$ cat src/rtl/morse_keyer.sv
// -----------------------------------------------------------------------------
// morse_keyer
//
// Turns ASCII characters offered over a valid/ready handshake into a Morse
// keyed on/off level with exact unit timing. key_out drives the LED directly.
//
// Parameters
//   UNIT_CYCLES  clock cycles per Morse unit (>= 2)
//
// Ports
//   CLK         in   system clock, single domain
//   RST         in   synchronous, active-high reset
//   char_valid  in   char_data holds a character offered for transmission
//   char_data   in   8-bit ASCII character
//   char_ready  out  a character can be accepted this cycle
//   key_out     out  1 = mark (LED on), 0 = space
//   busy        out  a character or its trailing gap is in progress
//   err         out  one-cycle pulse: the accepted character is unsupported
//
// Build option
//   MORSE_KEYER_PUNCT_EN  widens code storage to 6 symbols and adds
//                         '.', ',', '?', '/', '='. Without it those
//                         characters are unsupported.
//
// Timing (u = UNIT_CYCLES): dot 1u mark, dash 3u mark, 1u between symbols,
// 3u after each letter/digit, 4u for ' '. The last cycle of a trailing gap
// is spent in IDLE with char_ready high, so a character held valid
// back-to-back starts its first mark with the gap still exactly 3u/4u long.
// -----------------------------------------------------------------------------
module morse_keyer #(
    parameter int UNIT_CYCLES = 1600000
) (
    input  logic       CLK,
    input  logic       RST,
    input  logic       char_valid,
    input  logic [7:0] char_data,
    output logic       char_ready,
    output logic       key_out,
    output logic       busy,
    output logic       err
);

`ifdef MORSE_KEYER_PUNCT_EN
    localparam int SYM_W = 6;
`else
    localparam int SYM_W = 5;
`endif
    localparam int IDX_W = 3;
    localparam int CNT_W = (UNIT_CYCLES > 2) ? $clog2(UNIT_CYCLES) : 1;

    localparam logic [CNT_W-1:0] CNT_LAST   = CNT_W'(UNIT_CYCLES - 1);
    localparam logic [CNT_W-1:0] CNT_PENULT = CNT_W'(UNIT_CYCLES - 2);

    typedef enum logic [2:0] {
        IDLE,
        MARK,
        SYMGAP,
        CHARGAP,
        WORDGAP,
        ERR
    } state_t;

    // One Morse code: symbols right-aligned, bit (len-1) sent first, 1 = dash.
    // len == 0 with ok set is the word space.
    typedef struct packed {
        logic             ok;
        logic [2:0]       len;
        logic [SYM_W-1:0] sym;
    } code_t;

    function automatic code_t mk(input logic [2:0] len, input logic [5:0] bits);
        code_t r;
        r.ok  = 1'b1;
        r.len = len;
        r.sym = SYM_W'(bits);
        return r;
    endfunction

    function automatic code_t encode(input logic [7:0] c);
        logic [7:0] u;
        code_t      r;
        r = '0;
        u = (c >= "a" && c <= "z") ? c - 8'h20 : c;
        case (u)
            "A": r = mk(3'd2, 6'b000001);
            "B": r = mk(3'd4, 6'b001000);
            "C": r = mk(3'd4, 6'b001010);
            "D": r = mk(3'd3, 6'b000100);
            "E": r = mk(3'd1, 6'b000000);
            "F": r = mk(3'd4, 6'b000010);
            "G": r = mk(3'd3, 6'b000110);
            "H": r = mk(3'd4, 6'b000000);
            "I": r = mk(3'd2, 6'b000000);
            "J": r = mk(3'd4, 6'b000111);
            "K": r = mk(3'd3, 6'b000101);
            "L": r = mk(3'd4, 6'b000100);
            "M": r = mk(3'd2, 6'b000011);
            "N": r = mk(3'd2, 6'b000010);
            "O": r = mk(3'd3, 6'b000111);
            "P": r = mk(3'd4, 6'b000110);
            "Q": r = mk(3'd4, 6'b001101);
            "R": r = mk(3'd3, 6'b000010);
            "S": r = mk(3'd3, 6'b000000);
            "T": r = mk(3'd1, 6'b000001);
            "U": r = mk(3'd3, 6'b000001);
            "V": r = mk(3'd4, 6'b000001);
            "W": r = mk(3'd3, 6'b000011);
            "X": r = mk(3'd4, 6'b001001);
            "Y": r = mk(3'd4, 6'b001011);
            "Z": r = mk(3'd4, 6'b001100);
            "0": r = mk(3'd5, 6'b011111);
            "1": r = mk(3'd5, 6'b001111);
            "2": r = mk(3'd5, 6'b000111);
            "3": r = mk(3'd5, 6'b000011);
            "4": r = mk(3'd5, 6'b000001);
            "5": r = mk(3'd5, 6'b000000);
            "6": r = mk(3'd5, 6'b010000);
            "7": r = mk(3'd5, 6'b011000);
            "8": r = mk(3'd5, 6'b011100);
            "9": r = mk(3'd5, 6'b011110);
`ifdef MORSE_KEYER_PUNCT_EN
            ".": r = mk(3'd6, 6'b010101);
            ",": r = mk(3'd6, 6'b110011);
            "?": r = mk(3'd6, 6'b001100);
            "/": r = mk(3'd5, 6'b010010);
            "=": r = mk(3'd5, 6'b010001);
`endif
            " ": r = mk(3'd0, 6'b000000);
            default: r = '0;
        endcase
        return r;
    endfunction

    state_t           state, state_next;
    logic [CNT_W-1:0] cnt;
    logic [1:0]       units;
    logic [SYM_W-1:0] code_sym;
    logic [IDX_W-1:0] sym_idx;
    logic             ready_en;

    code_t            in_code;
    logic             accept;
    logic             unit_end;
    logic             cur_dash;
    logic [1:0]       mark_last;
    logic             load_code;
    logic             next_sym;

    assign in_code   = encode(char_data);
    assign char_ready = ready_en && (state == IDLE);
    assign accept    = char_valid && char_ready;
    assign unit_end  = (cnt == CNT_LAST);
    assign cur_dash  = code_sym[sym_idx];
    assign mark_last = cur_dash ? 2'd2 : 2'd0;

    assign key_out = (state == MARK);
    assign busy    = (state != IDLE);
    assign err     = (state == ERR);

    // NOTE: every output of this block gets a default before the case, so no
    // path leaves a signal unassigned and no latch is inferred.
    always_comb begin
        state_next = state;
        load_code  = 1'b0;
        next_sym   = 1'b0;
        case (state)
            IDLE: begin
                if (accept) begin
                    if (!in_code.ok) begin
                        state_next = ERR;
                    end else if (in_code.len == 3'd0) begin
                        state_next = WORDGAP;
                    end else begin
                        state_next = MARK;
                        load_code  = 1'b1;
                    end
                end
            end
            MARK: begin
                if (unit_end && units == mark_last) begin
                    state_next = (sym_idx == '0) ? CHARGAP : SYMGAP;
                end
            end
            SYMGAP: begin
                if (unit_end) begin
                    state_next = MARK;
                    next_sym   = 1'b1;
                end
            end
            // Trailing gaps end one cycle early; that cycle is the IDLE cycle.
            CHARGAP: begin
                if (cnt == CNT_PENULT && units == 2'd2) state_next = IDLE;
            end
            WORDGAP: begin
                if (cnt == CNT_PENULT && units == 2'd3) state_next = IDLE;
            end
            ERR: begin
                state_next = IDLE;
            end
            default: begin
                state_next = IDLE;
            end
        endcase
    end

    // NOTE: sequential state uses non-blocking assignments so every register
    // samples the pre-edge values regardless of statement order.
    always_ff @(posedge CLK) begin
        if (RST) begin
            state    <= IDLE;
            cnt      <= '0;
            units    <= '0;
            ready_en <= 1'b0;
        end else begin
            state    <= state_next;
            ready_en <= 1'b1;
            if (state_next != state || state == IDLE) begin
                cnt   <= '0;
                units <= '0;
            end else if (unit_end) begin
                cnt   <= '0;
                units <= units + 2'd1;
            end else begin
                cnt <= cnt + CNT_W'(1);
            end
        end
    end

    // NOTE: the code registers are pure datapath, always loaded before use, so
    // they carry no reset.
    always_ff @(posedge CLK) begin
        if (load_code) begin
            code_sym <= in_code.sym;
            sym_idx  <= in_code.len - 3'd1;
        end else if (next_sym) begin
            sym_idx <= sym_idx - 3'd1;
        end
    end

endmodule

$ cat config.mk
export PLATFORM = asap7
export DESIGN_NAME = morse_keyer
export DESIGN_NICKNAME = d
export VERILOG_FILES = /design/src/rtl/morse_keyer.sv
export SDC_FILE = /design/constraint.sdc
export NUM_CORES = 1
export LEC_CHECK = 0
export CORE_MARGIN = 1
export CORE_UTILIZATION = 30
export CORNER = WC
export CTS_CLUSTER_DIAMETER = 20
export DETAILED_ROUTE_END_ITERATION = 12
export DONT_BUFFER_PORTS = 1
export HOLD_SLACK_MARGIN = 15.0
export SYNTH_ARGS = -nofsm -noshare
export SYNTH_HDL_FRONTEND = slang
export SYNTH_SLANG_ARGS = --single-unit
$ cat constraint.sdc
# times in ps, capacitances in fF
create_clock -name CLK -period 667 [get_ports CLK]
set_input_delay 100.05 -clock CLK [delete_from_list [all_inputs] [get_ports CLK]]
set_output_delay 100.05 -clock CLK [all_outputs]
set_load 2 [all_outputs]
### Yosys cells after proc, flatten, opt, wreduce, memory -nomap -nowiden

Memory sizes are Yosys's and may differ from the RTL's.
Cells that the tools add are included.

| word-level totals | value |
|---|---|
| register bits | 35 |
| bits of input ports | 11 |
| logic and storage cells | 63 |
| bits in read-only memories | 1152 |
| output and inout port bits | 4 |
| memories kept | 1 |

| cells by class | value |
|---|---|
| equality and inequality tests | 11 |
| mux-type cells | 23 |
| add/subtract/negate cells | 5 |
| $lt $le $gt $ge | 3 |
| reductions and logical operators | 14 |

Memories:

| memory | depth | width | read ports | clocked after Yosys merged registers in | wr ports | line | text |
|---|---|---|---|---|---|---|---|
| (name not given) | 128 | 9 | 1 | 0 | 0 | 84 | `case (u)` |

Operators with widths:

| kind | count |
|---|---|
| == test 21 bit, second input constant | 2 |
| 2-to-1 mux 3 bit | 9 |
| adder 21 x 1 -> 21 bit, second input constant | 1 |
| case mux 3 bit (5 select lines) | 1 |
| zero test 3 bit | 3 |
| 2-to-1 mux 1 bit | 9 |
| 2-to-1 mux 9 bit | 1 |
| greater-or-equal comparator 8 x 7 -> 1 bit, second input constant | 1 |
| less-or-equal comparator 8 x 7 -> 1 bit, second input constant | 1 |
| 2-to-1 mux 8 bit | 1 |
| subtractor 8 x 6 -> 8 bit, second input constant | 1 |
| == test 3 x 2 -> 1 bit, second input constant | 2 |
| == test 3 bit, second input constant | 2 |
| logical AND 1 bit | 6 |
| subtractor 3 x 1 -> 3 bit, second input constant | 2 |
| == test 2 bit, second input constant | 2 |
| < comparator 3 x 4 -> 1 bit, second input constant | 1 |
| binary-select mux 1 bit (select 3 bit) | 1 |
| == test 3 x 1 -> 1 bit, second input constant | 1 |
| inequality test 3 bit | 1 |
| nonzero test 3 bit | 1 |
| OR reduction 3 bit | 1 |
| adder 2 x 1 -> 2 bit, second input constant | 1 |
| == test 2 bit | 1 |
| 4 further kinds | 4 |

### Longest topological paths before layout

Gate-level depths: netlist of run 1.
An unclocked memory read counts as a cell.

| depth | value |
|---|---|
| depth in word-level cells | 13 |
| mapped depth | 10 |
| depth with buffers taken out | 7 |

### Least setup slack after synthesis of run 1

Ideal clock, no wire load.

| timing path | value |
|---|---|
| path kind | register to register |
| from | register cnt[0] |
| to | register cnt[20] |
| buffers on the path | 0 |
| library setup time | 27.6 ps |
| path slack | 50.7 ps |
| data required time | 639.4 ps |
| stages on the path, launching flop included | 8 |
| period minus slack after synthesis | 616.3 ps |
| arrival time | 588.7 ps |
| cells stage by stage | DFFHQNx1 -> OR5x2 -> OR5x2 -> OR5x2 -> OR3x1 -> OR3x1 -> XOR2x2 -> AND2x4 |

| between the ends | value |
|---|---|
| cells in the longest elaborated chain, start to end | 7 |
| elaborated cells on any way between the ends | 14 |
| classes of those cells | add/sub (1); eq/ne (3); mux (5); reduce/logical (5) |

RTL lines:

| what | line | text |
|---|---|---|
| start, declared | 135 | `logic [CNT_W-1:0] cnt;` |
| start signal, assigned | 224 | `cnt <= cnt + CNT_W'(1);` |
| == test 21 bit (on tied branches) | 192, 195, 152 |  |
| logical AND 1 bit (on tied branches) | 195, 180, 192 |  |
| 2-to-1 mux 3 bit (on tied branches) | 195, 180, 192 |  |
| case mux 3 bit (5 select lines) | 166 | `case (state)` |
| inequality test 3 bit | 217 | `if (state_next != state \|\| state == IDLE) begin` |
| logical OR 1 bit | 217 |  |
| OR reduction 3 bit (no line) | n/a |  |

Several ways; a longest one is shown, not always the timed one.
A chain may end at the register's enable or synchronous reset.

### Worst setup path in the final report of run 1

| timing path | value |
|---|---|
| from | register cnt[3] |
| to | register cnt[20] |

The elaborated chain is that of the path after synthesis.

==> results of run 1 <==
-- sequential cells by signal, summed over array words and instances, names as in the netlist --
| signal | cells |
|---|---|
| cnt | 21 |
| code_sym | 5 |
| ready_en | 1 |
| state | 3 |
| sym_idx | 3 |
| units | 2 |
-- power by group through the flow --
stage	clock, mW	combinational, mW	sequential (mW)
after floorplan	0	0.0241	0.0590
after global placement	0	0.0211	0.0606
after detailed placement	0	0.0213	0.0607
after CTS	0.0322	0.0214	0.0588
after global routing	0.0336	0.0224	0.0590
final	0.0317	0.0213	0.0587
-- cell families after synthesis --
family / count (synthesis) / share of synthesized area [%]
AO/OA/AOI/OAI: 76 / 23.8
XOR/XNOR: 15 / 6.76
buffers and inverters: 42 / 6.64
flip-flops: 35 / 28.7
AND/OR/NAND/NOR: 128 / 34.1
-- through the flow --
step / worst slack (ps) / instances
finish: 48.6 / 371
global route: 37.4 / 371
CTS: 49.0 / 371
detailed placement: 51.7 / 362
global placement: 60.0 / 362
floorplan: 50.7 / 296
-- worst paths after layout --
check	depth (start not counted)	slack, ps	to	start
worst max-delay path	7	49	cnt[20]	cnt[3]
worst min-delay path	2	29	code_sym[4]	char_data[7]
worst max register to register	7	49	cnt[20]	cnt[3]
worst min register to register	1	77	code_sym[1]	code_sym[1]
-- what timing repair did --
item / in CTS / in global routing
hold endpoints to repair: 1 / 0
setup buffers: 0 / 0
hold buffers: 1 / 0
setup endpoints to repair: 0 / 0
resized for setup: 0 / 0
-- per-layer routing --
| layer | global-route usage (%) | share of wire [%] | up-vias |
|---|---|---|---|
| M3 | 9.72 | 50 | 90 |
| M4 | 1.52 | 7.0 | 17 |
| M1 | - | - | 1042 |
| M6 | 0 | 0 | 0 |
| M2 | 9.80 | 41 | 1322 |
| M5 | 0.820 | 1.5 | 0 |
| M7 | 0 | 0 | - |
-- cell type report --
cell class | count | share of cell area (%)
multi-input cells | 219 | 60.9
flip-flops and latches | 35 | 27.0
well taps | 80 | 6.17
inverters | 24 | 2.78
clock buffers | 8 | 2.16
repair buffers | 5 | 0.965
-- cells in the final DEF, fill, tap and decap left out --
cell type / netlist / layout
BUFx4f: 0 / 2
OR3x1: 20 / 20
AND4x1: 3 / 3
AND2x4: 1 / 1
AOI211x1: 1 / 1
AOI21x1: 10 / 10
OR2x4: 1 / 1
OR5x1: 6 / 6
OA31x2: 1 / 1
BUFx2: 18 / 6
OR5x2: 3 / 3
OR2x2: 6 / 6
AOI22x1: 3 / 3
INVx1: 24 / 24
AND2x2: 18 / 18
OAI21x1: 12 / 12
DFFHQNx1: 35 / 35
AO22x1: 1 / 1
BUFx4: 0 / 5
OA22x2: 2 / 2
AND3x1: 28 / 28
OA211x2: 12 / 12
AO32x1: 1 / 1
NOR3x1: 2 / 2
OR4x1: 12 / 12
OR4x2: 1 / 1
NOR2x1: 8 / 8
NAND2x1: 17 / 17
NAND3x1: 2 / 2
XNOR2x2: 6 / 6
OA21x2: 18 / 18
AO21x1: 15 / 15
XOR2x2: 9 / 9
-- cell usage after synthesis, drive strengths merged --
cell,count,share of area [%]
XNOR2,6,2.7
OR5,9,3.1
OR3,20,4.9
NAND2,17,4.2
INV,24,2.9
OA21,18,5.2
AND2,19,4.8
OA22,2,0.82
AOI21,10,3.3
OAI21,12,3.9
AO21,15,3.7
AOI211,1,0.49
AND3,28,6.9
OR2,7,1.8
BUF,18,3.7
OA31,1,0.61
NOR3,2,0.90
OR4,13,3.8
XOR2,9,4.1
AO22,1,0.37
NOR2,8,2.0
DFFHQN,35,29
AO32,1,0.33
NAND3,2,0.90
AOI22,3,1.2
OA211,12,3.9
AND4,3,0.86
-- critical path, stage by stage, from the launching register on --
cell and delay, ps:
DFFHQNx1 103, OR5x2 95, OR5x2 99, OR5x2 99, OR3x1 65, OR3x1 57, XOR2x2 54, AND2x4 26
==> results.tsv, run 1 <==
metric	value	unit
maximum vdd ir drop	1.86	mV
final net count	301	
hold crit path type	input pin to flip-flop	
Mapped Cells	296	
crit start category	flip-flop	
Slew @ Worst Pin	144	ps
Root Driver	BUFx4	
setup_tns	0	ps
Post-Layout Inst Area	37.8	µm²
drt total wl	617	µm
Tot Pwr	0.112	mW
Max clock buf depth	2	
Min Hold Slack	28.6	ps
P_int	0.0816	mW
final hold viol count	0	
Clock Power Share	28.3	%
RSZ-0062 raised after global routing	no	
M3 wire len	310	µm
WL M2	253	µm
Num Clock Sinks	35	
core area	117	µm²
Worst Path Required	726	ps
worst rel slew slack	55.0	%
Die ar.	166	µm²
area of the multi-input gates	23.0	µm²
Layout Skew	4.92	ps
Synthesized Nets	307	
min Tclk post-route	618	ps
worst skew pair latency	78	ps
fmax	1.62	GHz
Die H	12.9	µm
antenna cell count	0	
final-report setup violation count	0	
CTS H-tree lvls	2	
routability cong.	0.524	
gr usage total	4.53	%
layout cell share with drive strength beyond 1	31.3	%
Antenna Violating Nets Remaining	0	
DRC violations left	0	
largest net degree at the start of global routing	24	
Setup crit end kind	flip-flop	
CTS tree	done	
Comb power frac	19.1	%
critical path arrival	678	ps
grt ovf	0	
status	finished clean	
# IOs	15	
cts bufs inserted	5	
Unique masters post-synth	31	
Detailed Place HPWL	457	µm
drt wl/cell	1.66	µm
filler instances	551	
Starting Density	30.4	%
Post-DP Area	36.9	µm²
number of cell rows	40	
Slew Viols, Final	0	
syn avg cell area	0.120	µm²
cell area after synthesis	35.6	µm²
Die X	12.9	µm
Yosys reg bits	35	
drt via density	6.66	
number of global-route vias before repair	2382	
crit path kind	flip-flop to flip-flop	
TritonRoute pass-1 iters	4	
initial drt markers	19	
max_cap viols	0	
register area	10.2	µm²
M4 wire len	43	µm
Net Sw Frac	26.5	%
first-pass GRT wire length	1030	µm
yosys warns	1	
register area share after synthesis	28.7	%
clock-pin slew on the worst setup and hold paths	33	ps
Psw	0.0296	mW
Reg power frac	52.6	%
PD cells	2950	nW/µm²
Leakage	443	nW
port bufs	0	
Syn-to-layout area delta	6.19	%
vias	2471	
final core occ	32.2	%
Period Utilization, post-route	92.7	%
CP max FO	5	
Power figures use the tool's default switching activity.
==> run 2: changes to the inputs <==
--- a/config.mk
+++ b/config.mk
@@ -6,12 +6,15 @@
 export NUM_CORES = 1
 export LEC_CHECK = 0
 export CORE_MARGIN = 1
-export CORE_UTILIZATION = 30
+export CORE_UTILIZATION = 65
 export CORNER = WC
+export CTS_BUF_LIST = BUFx4_ASAP7_75t_R
 export CTS_CLUSTER_DIAMETER = 20
 export DETAILED_ROUTE_END_ITERATION = 12
 export DONT_BUFFER_PORTS = 1
 export HOLD_SLACK_MARGIN = 15.0
+export PLACE_DENSITY = 0.84
+export RECOVER_POWER = 25
 export SYNTH_ARGS = -nofsm -noshare
 export SYNTH_HDL_FRONTEND = slang
 export SYNTH_SLANG_ARGS = --single-unit
==> run 2 against run 1 <==
  * Wire length decreased by 4.7%
  * Sequential cell count unchanged
  * Final area decreased by 2.2%
  * Final cell count decreased by 7.0%
  * Clock-buffer cell count decreased by 2
  * Worst setup slack got worse by 1.1 ps
  * Largest power group unchanged
  * Via count increased by 3.5%
  * First-iteration DRC count increased by 95%
  * Utilization increased by 37 points
==> results.tsv, run 2 (synthesis gave the netlist of run 1 again) <==
metric	value	unit
status	finished clean	
largest net degree at the start of global routing	24	
number of global-route vias before repair	2324	
setup_tns	0	ps
port bufs	0	
min Tclk post-route	620	ps
Largest Register	cnt	
max_cap viols	0	
Tot Pwr	0.110	mW
Worst Path Required	728	ps
TritonRoute pass-1 iters	3	
crit path kind	flip-flop to flip-flop	
final core occ	69.1	%
Reg power frac	53.2	%
Leakage	442	nW
final-report setup violation count	0	
area of the multi-input gates	23.0	µm²
P_int	0.0792	mW
CTS tree	done	
Post-DP Area	36.1	µm²
cts bufs inserted	5	
Max clock buf depth	2	
Slew @ Worst Pin	148	ps
DRC violations left	0	
crit start category	flip-flop	
drt wl/cell	1.70	µm
grt ovf	0	
Root Driver	BUFx4	
Period Utilization, post-route	92.9	%
drt via density	7.41	
Antenna Violating Nets Remaining	0	
RSZ-0062 raised after global routing	no	
final net count	301	
Slew Viols, Final	0	
leading cell type in the layout, fill and taps excluded	DFFHQNx1	
Clock Power Share	27.4	%
CP max FO	5	
register area	10.2	µm²
vias	2557	
Layout Skew	6.46	ps
Die X	9.40	µm
antenna cell count	0	
CTS H-tree lvls	2	
Starting Density	66.5	%
Comb power frac	19.4	%
fmax	1.61	GHz
Post-Layout Inst Area	37.0	µm²
hold crit path type	input pin to flip-flop	
Syn-to-layout area delta	3.89	%
Die H	9.40	µm
final hold viol count	0	
critical path arrival	681	ps
maximum vdd ir drop	0.889	mV
Die ar.	88.3	µm²
Psw	0.0307	mW
top flop regs	cnt: 21 flops, code_sym: 5 flops	
routability cong.	0.546	
first-pass GRT wire length	967	µm
Net Sw Frac	27.8	%
# IOs	15	
core area	53.5	µm²
filler instances	273	
PD cells	2980	nW/µm²
most frequent cells in the layout	35 x DFFHQNx1, 28 x AND3x1, 24 x INVx1	
initial drt markers	37	
Detailed Place HPWL	438	µm
clock-pin slew on the worst setup and hold paths	33	ps
Setup crit end kind	flip-flop	
Num Clock Sinks	35	
max reg flops	21	
worst rel slew slack	53.8	%
worst skew pair latency	81	ps
gr usage total	8.43	%
layout cell share with drive strength beyond 1	31.3	%
number of cell rows	27	
drt total wl	588	µm
## run 2: cell count changes in the layout (fill, tap and decap cells not counted), sizes merged
cell	delta
INV	+2
BUF	-2
## run 2: path summary, 6_finish.rpt
kind | slack, ps | to | start | cells past startpoint
setup / recovery | 47 | cnt[20] | cnt[3] | 7
hold / removal | 29 | code_sym[4] | char_data[7] | 2
setup reg to reg | 47 | cnt[20] | cnt[3] | 7
hold reg to reg | 79 | code_sym[4] | code_sym[4] | 1
## run 2: per-stage QoR
stage,cells,worst slack (ps),hold WS (ps)
after floorplan,296,50.7,75.0
after global placement,336,59.6,78.7
after detailed placement,336,52.6,79.1
after CTS,345,51.8,28.4
after global routing,345,36.6,26.0
final,345,47.5,28.9
## run 2: layer usage
metal | up-vias | wire length (µm) | global-route usage, %
M1 | 1042 | - | -
M4 | 16 | 46 | 3.35
M5 | 0 | 15 | 2.43
M3 | 110 | 303 | 17.1
M2 | 1389 | 223 | 18.0
M7 | - | 0 | 0
M6 | 0 | 0 | 0
## run 2: area by class of cell
| class | count | area share (%) |
|---|---|---|
| flip-flops and latches | 35 | 27.6 |
| well taps | 54 | 4.26 |
| inverters | 24 | 2.84 |
| clock inverters | 2 | 0.394 |
| repair buffers | 5 | 0.986 |
| clock buffers | 6 | 1.66 |
| multi-input cells | 219 | 62.3 |
## run 2: repair_timing
action	CTS	global route
hold buffers	1	0
hold endpoints to repair	1	0
gates resized for setup	0	0
setup buffers	0	0
## run 2: critical path, cell delays in order, from the launching register on
cell and delay [ps]:
DFFHQNx1 103, OR5x2 96, OR5x2 99, OR5x2 100
OR3x1 65, OR3x1 57, XOR2x2 54, AND2x4 26
## run 2: power groups by stage
stage               Sequential (mW)  Clock, mW  Combinational (mW)
floorplan                    0.0590          0              0.0241
global placement             0.0605          0              0.0211
detailed placement           0.0606          0              0.0213
CTS                          0.0587     0.0303              0.0215
global route                 0.0589     0.0319              0.0225
finish                       0.0587     0.0302              0.0215
